==> config.mk <==
export PLATFORM = ihp-sg13g2
export DESIGN_NAME = round_sequencer
export DESIGN_NICKNAME = d
export VERILOG_FILES = /design/src/rtl/round_sequencer.sv
export SDC_FILE = /design/constraint.sdc
export NUM_CORES = 1
export LEC_CHECK = 0
export BUFFER_PORTS_ARGS = -buffer_cell sg13g2_buf_2
export CAP_MARGIN = 10
export CORE_MARGIN = 24
export CORE_UTILIZATION = 50
export DETAILED_ROUTE_END_ITERATION = 7
export PLACE_DENSITY = 0.78
export SYNTH_ARGS = -nofsm -noshare
export SYNTH_HDL_FRONTEND = slang
export SYNTH_SLANG_ARGS = --single-unit
==> constraint.sdc <==
create_clock -name clk -period 1.35 [get_ports clk]
set_clock_uncertainty 0.2 [all_clocks]
set_input_delay 0.27 -clock clk [delete_from_list [all_inputs] [get_ports clk]]
set_output_delay 0.27 -clock clk [all_outputs]
set_load 0.05 [all_outputs]
==> src/rtl/round_sequencer.sv <==
// Pong rally controller: serve/play/point/game-over sequencing, goal detection, score keeping.
// Every output is registered (one-cycle latency from inputs); there is no backpressure, and frame_tick paces SERVE and POINT.
module round_sequencer #(
  parameter int SERVE_FRAMES = 60,
  parameter int POINT_FRAMES = 30,
  parameter int WIN_SCORE    = 9,
  parameter int LEFT_GOAL    = 10,
  parameter int RIGHT_GOAL   = 630
) (
  input  logic       clk,
  input  logic       reset,
  input  logic       frame_tick,
  input  logic       start_button,
  input  logic       clear_scores,
  input  logic [9:0] ball_x_pos,
  output logic       round_reset,
  output logic       play_enable,
  output logic [3:0] left_score,
  output logic [3:0] right_score,
  output logic       point_pulse,
  output logic       left_wins,
  output logic       right_wins,
  output logic [2:0] state_out
);

  typedef enum logic [2:0] {
    IDLE      = 3'd0,
    SERVE     = 3'd1,
    PLAY      = 3'd2,
    POINT     = 3'd3,
    GAME_OVER = 3'd4
  } state_t;

  localparam logic [7:0] SERVE_LAST = 8'(SERVE_FRAMES - 1);
  localparam logic [7:0] POINT_LAST = 8'(POINT_FRAMES - 1);
  localparam logic [3:0] WIN        = 4'(WIN_SCORE);
  localparam logic [9:0] LEFT_X     = 10'(LEFT_GOAL);
  localparam logic [9:0] RIGHT_X    = 10'(RIGHT_GOAL);

  state_t     state, state_nxt;
  logic [7:0] frame_cnt, frame_cnt_nxt;
  logic [3:0] left_score_nxt, right_score_nxt;
  logic       left_wins_nxt, right_wins_nxt;
  logic       point_pulse_nxt;
  logic       round_reset_nxt, play_enable_nxt;

  logic       ball_in_left_goal, ball_in_right_goal;
  logic [3:0] left_inc, right_inc;

  assign ball_in_left_goal  = (ball_x_pos <= LEFT_X);
  assign ball_in_right_goal = (ball_x_pos >= RIGHT_X);
  assign left_inc           = left_score + 4'd1;
  assign right_inc          = right_score + 4'd1;
  assign state_out          = state;

  always_ff @(posedge clk) begin
    if (reset) begin
      state       <= IDLE;
      frame_cnt   <= 8'd0;
      left_score  <= 4'd0;
      right_score <= 4'd0;
      left_wins   <= 1'b0;
      right_wins  <= 1'b0;
      point_pulse <= 1'b0;
      round_reset <= 1'b1;
      play_enable <= 1'b0;
    end else begin
      state       <= state_nxt;
      frame_cnt   <= frame_cnt_nxt;
      left_score  <= left_score_nxt;
      right_score <= right_score_nxt;
      left_wins   <= left_wins_nxt;
      right_wins  <= right_wins_nxt;
      point_pulse <= point_pulse_nxt;
      round_reset <= round_reset_nxt;
      play_enable <= play_enable_nxt;
    end
  end

  always_comb begin
    state_nxt       = state;
    frame_cnt_nxt   = frame_cnt;
    left_score_nxt  = left_score;
    right_score_nxt = right_score;
    left_wins_nxt   = left_wins;
    right_wins_nxt  = right_wins;
    point_pulse_nxt = 1'b0;

    if (clear_scores) begin
      state_nxt       = IDLE;
      frame_cnt_nxt   = 8'd0;
      left_score_nxt  = 4'd0;
      right_score_nxt = 4'd0;
      left_wins_nxt   = 1'b0;
      right_wins_nxt  = 1'b0;
    end else begin
      case (state)
        IDLE: begin
          if (start_button) begin
            state_nxt     = SERVE;
            frame_cnt_nxt = 8'd0;
          end
        end
        SERVE: begin
          if (frame_tick) begin
            if (frame_cnt == SERVE_LAST) begin
              state_nxt     = PLAY;
              frame_cnt_nxt = 8'd0;
            end else begin
              frame_cnt_nxt = frame_cnt + 8'd1;
            end
          end
        end
        PLAY: begin
          // A ball past the left edge is a point for the right player, and vice versa.
          if (ball_in_left_goal) begin
            right_score_nxt = right_inc;
            point_pulse_nxt = 1'b1;
            frame_cnt_nxt   = 8'd0;
            if (right_inc == WIN) begin
              state_nxt      = GAME_OVER;
              right_wins_nxt = 1'b1;
            end else begin
              state_nxt = POINT;
            end
          end else if (ball_in_right_goal) begin
            left_score_nxt  = left_inc;
            point_pulse_nxt = 1'b1;
            frame_cnt_nxt   = 8'd0;
            if (left_inc == WIN) begin
              state_nxt     = GAME_OVER;
              left_wins_nxt = 1'b1;
            end else begin
              state_nxt = POINT;
            end
          end
        end
        POINT: begin
          if (frame_tick) begin
            if (frame_cnt == POINT_LAST) begin
              state_nxt     = SERVE;
              frame_cnt_nxt = 8'd0;
            end else begin
              frame_cnt_nxt = frame_cnt + 8'd1;
            end
          end
        end
        GAME_OVER: begin
          if (start_button) begin
            state_nxt       = SERVE;
            frame_cnt_nxt   = 8'd0;
            left_score_nxt  = 4'd0;
            right_score_nxt = 4'd0;
            left_wins_nxt   = 1'b0;
            right_wins_nxt  = 1'b0;
          end
        end
        default: begin
          state_nxt     = IDLE;
          frame_cnt_nxt = 8'd0;
        end
      endcase
    end
  end

  // Derived from the next state so the registered outputs line up with state_out.
  always_comb begin
    round_reset_nxt = 1'b1;
    play_enable_nxt = 1'b0;
    case (state_nxt)
      PLAY: begin
        round_reset_nxt = 1'b0;
        play_enable_nxt = 1'b1;
      end
      POINT:   round_reset_nxt = 1'b0;
      default: round_reset_nxt = 1'b1;
    endcase
  end

endmodule
==> results.sh, run 1 <==
export IMPL_status="finished with violations"
export IMPL_violations="setup timing"
export IMPL_power_density_nw_per_um2=390
export IMPL_finalCriticalPeriod_ns=1.40
export IMPL_fin_cells=265
export IMPL_cts_sinks=24
export IMPL_maxSlewViolCount=0
export IMPL_max_slew_worst_pin_slew_ns=0.260
export IMPL_insertion_delay_ns=0.20
export IMPL_drive_gt1_share_pct=25.7
export IMPL_grt_pass1_wl_um=8860
export IMPL_crit_required_ns=1.23
export IMPL_clockPowerShare_pct=22.5
export IMPL_die_area_um2=14400
export IMPL_n_antenna_cell=0
export IMPL_power_switching_mw=0.214
export IMPL_ys_types=31
export IMPL_ioPinCount=31
export IMPL_grt_max_degree=9
export IMPL_gr_usage_metal3_pct=7.22
export IMPL_finalSetupViolations=6
export IMPL_cp_max_fo=8
export IMPL_use_metal4_pct=0.166
export IMPL_dr_pass1_iters=4
export IMPL_crit_path_end_kind="flop"
export IMPL_fmax_mhz=712
export IMPL_syn_to_final_growth_pct=36.9
export IMPL_cts_htree_levels=2
export IMPL_vias_per_cell=5.85
export IMPL_grt_total_usage_pct=5.69
export IMPL_hold_viol_final=0
export IMPL_die_w_um=120
export IMPL_dr_first_iter_drc_count=125
export IMPL_dpl_cell_count=246
export IMPL_root_buffer="buf_4"
export IMPL_cp_data_arrival_time_ns=1.28
export IMPL_utilization_pct=72.6
export IMPL_synth_seq_cells=24
export IMPL_seq_area_frac_synth_pct=45.6
export IMPL_drv_fanout=0
export IMPL_place_hpwl_um=4570
export IMPL_holdWs_ns=0.0841
export IMPL_ys_warnings_count=1
export IMPL_fin_area_um2=3530
export IMPL_antenna_left=0
export IMPL_synthesis_area_um2=2580
export IMPL_use_metal2_pct=16.6
export IMPL_grt_pass1_vias=1408
export IMPL_port_buffers=30
export IMPL_final_nets=280
export IMPL_grt_busiest_layer="Metal2"
export IMPL_fin_ws_ns=-0.0540
export IMPL_chipHeight_um=120
export IMPL_place_gp_congestion=0.502
export IMPL_dpl_instance_area_um2=3190
export IMPL_max_cap_violations=0
export IMPL_antenna_found_initial=0
export IMPL_swShare_pct=15.6
export IMPL_rows=18
export IMPL_p_total_mw=1.38
export IMPL_via_count=1550
export IMPL_drc=0
export IMPL_wl_per_cell_um=22.7
export IMPL_clkTransAtPathRegs_ns=0.04
export IMPL_ir_drop_v=0.00284
export IMPL_relSlewSlack_pct=89.6
export IMPL_cts_buffer_depth=2
export IMPL_p_comb_share_pct=7.8
export IMPL_postCtsHoldBufs=0
export IMPL_syn_avg_cell_area_um2=15.3
export IMPL_routed_wirelength_um=6010
export IMPL_critPathKind="in -> reg"
export IMPL_netlist_instances=169
export IMPL_hp_class="in -> reg"
export IMPL_core_um2=4870
export IMPL_p_leak_nw=105
export IMPL_seqPwrFrac_pct=69.7
export IMPL_cts_tree="done"
export IMPL_critPathLaunchType="input port"
export IMPL_post_route_period_util_pct=104
export IMPL_p_int_mw=1.16
export IMPL_taps=0
export IMPL_cts_buffers=5
export IMPL_grt_ovfl_total=0
export IMPL_initial_core_util_pct=53.0
export IMPL_rsz0062_at_grt="yes"
-- path summary, 6_finish.rpt --
path / end / startpoint / slack, ns / cells after the start
worst min-delay path: state_out[0]$_SDFF_PP0_ / reset / 0.08 / 3
worst max-delay path: frame_cnt[0]$_SDFFE_PP0P_ / ball_x_pos[6] / -0.05 / 8
worst min register to register: right_wins$_SDFFE_PP0P_ / right_wins$_SDFFE_PP0P_ / 0.10 / 2
worst max register to register: frame_cnt[4]$_SDFFE_PP0P_ / state_out[1]$_SDFF_PP0_ / 0 / 7
-- cell usage in the layout (no fill, tap or decap), types with 4 or more instances in the layout --
| cell | instances |
|---|---|
| buf_1 | 34 |
| buf_2 | 34 |
| tiehi | 24 |
| nor2_1 | 19 |
| dfrbpq_1 | 17 |
| o21ai_1 | 16 |
| a21oi_1 | 15 |
| nand2_1 | 8 |
| nand4_1 | 7 |
| nand2b_1 | 7 |
| dfrbpq_2 | 7 |
| nor2b_1 | 6 |
| buf_4 | 6 |
| inv_1 | 5 |
| or4_1 | 5 |
| and2_1 | 4 |
| nand3_1 | 4 |
| buf_8 | 4 |
-- routing by layer --
metal	part of all wire, %	wire length [µm]	up-vias
Metal5	0	0	-
Metal4	6.0	362	0
Metal3	36	2170	62
Metal2	58	3480	704
Metal1	-	-	784
-- cells in the mapped netlist --
library cell / instances / area share [%]
nand4_1: 7 / 3.0
a21oi_1: 17 / 6.0
buf_2: 1 / 0.35
buf_1: 4 / 1.1
nand2_1: 9 / 2.5
dfrbpq_1: 24 / 46
xor2_1: 3 / 1.7
nor3_2: 2 / 1.3
a21o_2: 1 / 0.56
nand3_1: 4 / 1.4
or2_1: 2 / 0.70
nand2b_1: 9 / 3.2
nor3_1: 3 / 1.1
or4_1: 5 / 2.8
mux2_1: 1 / 0.70
tiehi: 1 / 0.28
nand3b_1: 1 / 0.49
buf_8: 1 / 0.91
and3_1: 4 / 2.0
inv_1: 5 / 1.1
nor2b_1: 7 / 2.5
and4_1: 1 / 0.56
o21ai_1: 16 / 5.6
xnor2_1: 3 / 1.7
nor2_1: 22 / 6.2
a21oi_2: 1 / 0.56
and2_1: 5 / 1.8
a22oi_1: 3 / 1.3
a21o_1: 3 / 1.5
or3_1: 1 / 0.49
nor4_1: 3 / 1.3
-- cells by family (layout without fill, tap and decap cells) --
logic type | Yosys count | count (layout) | synth area share [%]
DFF | 24 | 24 | 45.6
xor gates and xnor gates | 6 | 6 | 3.38
muxes | 1 | 1 | 0.704
AOI/OAI and AO/OA | 41 | 41 | 15.5
buffers and inverters | 11 | 84 | 3.45
other | 1 | 24 | 0.282
and+or+nand+nor | 85 | 85 | 31.1
-- metrics by stage --
step,setup slack [ns],setup TNS [ns]
6_report,-0.0540,-0.0878
5_1_grt,-0.0996,-0.767
4_1_cts,-0.0187,-0.0250
3_5_place_dp,-0.314,-4.12
3_3_place_gp,-0.198,-3.22
2_1_floorplan,-0.0960,-0.699
-- critical path, stage by stage --
cell	delay, ns
buf_16	0.06
or4_1	0.21
nor3_2	0.12
a21oi_2	0.10
a21o_2	0.20
buf_4	0.11
nor4_2	0.12
nand2b_1	0.10
-- power by group through the flow --
stage          sequential, mW  clock [mW]  combinational [mW]
4_1_cts                 0.958       0.319              0.0864
6_report                0.960       0.309               0.107
5_1_grt                 0.958       0.344               0.118
3_5_place_dp            0.971           0              0.0836
3_3_place_gp            0.971           0              0.0802
2_1_floorplan           0.973           0              0.0458
-- state kept, by name, indices dropped and copies added (netlist names) --
register     flops
play_enable      1
right_score      4
state_out        3
left_score       4
point_pulse      1
left_wins        1
right_wins       1
frame_cnt        8
round_reset      1
-- layout make-up --
cell class | count | area, µm²
Inverter | 5 | 27.2
Clock buffer | 7 | 87.1
Multi-Input combinational cell | 133 | 1360
Timing Repair Buffer | 72 | 695
Fill cell | 226 | 1340
Tie cell | 24 | 174
Sequential cell | 24 | 1190
-- timing repair --
item | in CTS | in global routing
setup buffers | 5 | 7
gates resized for setup | 4 | 27
gates cloned | 0 | 0
pin swaps | 6 | 22
endpoints found under the setup margin | 7 | 22
No activity file was read; power rests on OpenSTA's default activity.
==> run 2, diff against run 1 <==
--- a/config.mk
+++ b/config.mk
@@ -11,6 +11,7 @@
 export CORE_UTILIZATION = 50
 export DETAILED_ROUTE_END_ITERATION = 7
 export PLACE_DENSITY = 0.78
+export SETUP_SLACK_MARGIN = 0.2
 export SYNTH_ARGS = -nofsm -noshare
 export SYNTH_HDL_FRONTEND = slang
 export SYNTH_SLANG_ARGS = --single-unit
==> results.sh, run 2 (synthesis results as in run 1) <==
export IMPL_clkTransAtPathRegs_ns=0.04
export IMPL_power_density_nw_per_um2=378
export IMPL_cp_num_buf_inv=2
export IMPL_n_antenna_cell=0
export IMPL_fill_cells=219
export IMPL_final_common_cell="buf_1"
export IMPL_antenna_found_initial=0
export IMPL_vias_per_cell=5.53
export IMPL_p_leak_nw=97.7
export IMPL_syn_to_final_growth_pct=43.6
export IMPL_critPathLaunchType="input port"
export IMPL_max_slew_worst_pin_slew_ns=0.225
export IMPL_critPathKind="in -> reg"
export IMPL_p_int_mw=1.17
export IMPL_cts_htree_levels=2
export IMPL_multi_input_area_um2=1390
export IMPL_final_cell_mix="buf_1, buf_2, tiehi"
export IMPL_grt_busiest_layer="Metal2"
export IMPL_die_w_um=120
export IMPL_place_gp_congestion=0.518
export IMPL_antenna_left=0
export IMPL_root_buffer="buf_4"
export IMPL_largest_register_ffs=8
export IMPL_via_count=1521
export IMPL_power_switching_mw=0.226
export IMPL_path_depth=8
export IMPL_taps=0
export IMPL_ff_latch_area_um2=1190
export IMPL_p_total_mw=1.40
export IMPL_fin_cells=275
export IMPL_rows=18
export IMPL_initial_core_util_pct=53.0
export IMPL_grt_ovfl_total=0
export IMPL_ir_drop_v=0.00449
export IMPL_insertion_delay_ns=0.20
export IMPL_ioPinCount=31
export IMPL_crit_chain="buf_16 -> or4_1 -> nor3_2 -> a21oi_2 -> a21o_2 -> buf_8 -> o21ai_1 -> a21oi_1"
export IMPL_regMostFlops="frame_cnt"
export IMPL_wl_per_cell_um=22.4
export IMPL_place_hpwl_um=4440
export IMPL_critPathSlowestCell="or4_1"
export IMPL_p_comb_share_pct=7.9
export IMPL_core_um2=4870
export IMPL_hold_depth=2
export IMPL_swShare_pct=16.1
export IMPL_max_stage_delay_ns=0.21
export IMPL_violations="setup timing"
export IMPL_fin_area_um2=3700
export IMPL_port_buffers=30
export IMPL_dr_first_iter_drc_count=96
export IMPL_crit_required_ns=1.23
export IMPL_die_area_um2=14400
export IMPL_hp_class="reg -> reg"
export IMPL_post_route_period_util_pct=101
export IMPL_dr_pass1_iters=4
export IMPL_fin_ws_ns=-0.0114
export IMPL_use_metal2_pct=16.1
export IMPL_drive_gt1_share_pct=29.5
export IMPL_rsz0062_at_grt="yes"
export IMPL_dpl_cell_count=243
export IMPL_cts_tree="done"
export IMPL_cts_buffer_depth=2
export IMPL_grt_pass1_wl_um=9380
export IMPL_drv_fanout=0
export IMPL_finalSetupViolations=6
export IMPL_use_metal4_pct=0.0664
export IMPL_routed_wirelength_um=6160
export IMPL_finalCriticalPeriod_ns=1.36
export IMPL_hold_viol_final=0
export IMPL_fmax_mhz=735
export IMPL_maxSlewViolCount=0
export IMPL_cts_buffers=5
export IMPL_cp_max_fo=8
export IMPL_chipHeight_um=120
export IMPL_largestRegisters="frame_cnt (8), left_score (4), right_score (4)"
export IMPL_status="finished with violations"
export IMPL_max_cap_violations=0
export IMPL_grt_total_usage_pct=6.02
export IMPL_relSlewSlack_pct=91.0
export IMPL_clockPowerShare_pct=23.5
export IMPL_final_nets=289
export IMPL_cts_sinks=24
export IMPL_crit_path_end_kind="flop"
export IMPL_drc=0
export IMPL_ff2ff_path_depth=8
export IMPL_grt_pass1_vias=1499
export IMPL_seqPwrFrac_pct=68.6
export IMPL_gr_usage_metal3_pct=8.86
export IMPL_dpl_instance_area_um2=3170
export IMPL_crit_family="compound AO/OA/AOI/OAI gates"
export IMPL_grt_max_degree=9
export IMPL_cp_data_arrival_time_ns=1.24
## run 2: through the flow
stage	utilization (%)	TNS [ns]	hold WS [ns]	setup WS, ns
final	76.1	-0.0421	0.0993	-0.0114
after CTS	71.8	0	0.0996	0.0199
after floorplan	-	-0.681	0.0899	-0.0959
after global placement	65.1	-3.00	0.0678	-0.195
after detailed placement	65.1	-3.55	0.0861	-0.207
after global routing	76.1	-0.563	0.0954	-0.0821
## run 2: final timing paths
kind	start	endpoint	slack, ns
worst max-delay path	ball_x_pos[8]	frame_cnt[4]$_SDFFE_PP0P_	-0.01
worst min-delay path	right_wins$_SDFFE_PP0P_	right_wins$_SDFFE_PP0P_	0.1
worst max register to register	state_out[1]$_SDFF_PP0_	left_score[2]$_SDFFE_PP0P_	0.02
worst min register to register	right_wins$_SDFFE_PP0P_	right_wins$_SDFFE_PP0P_	0.1
## run 2: power groups by stage
stage	sequential [mW]	clock, mW	combinational (mW)
global route	0.957	0.374	0.122
floorplan	0.974	0	0.0458
global placement	0.971	0	0.0794
finish	0.959	0.329	0.111
detailed placement	0.971	0	0.0837
CTS	0.958	0.338	0.101
## run 2: cell type report
cell class / instances / share of cell area, %
multi-input cells: 133 / 37.5
inverters: 5 / 0.735
repair buffers: 81 / 22.3
clock buffers: 8 / 2.55
tie cells: 24 / 4.70
flip-flops and latches: 24 / 32.2
## run 2: layer usage
metal,routed length (µm),up-vias
Metal5,0,-
Metal3,2570,56
Metal4,335,0
Metal2,3250,664
Metal1,-,801
## run 2: repair_timing
action                                  4_1_cts  5_1_grt
pin swaps                                    18       19
endpoints found under the setup margin       24       27
hold buffers                                  0        0
setup buffers                                13       11
gates resized for setup                      18       28
## run 2: tightest hold or removal path: cells and delay by family (launching register included)
kind               cells  cell delay [ns]
AOI/OAI and AO/OA      1             0.05
DFF                    1             0.20
and+or+nand+nor        1             0.03
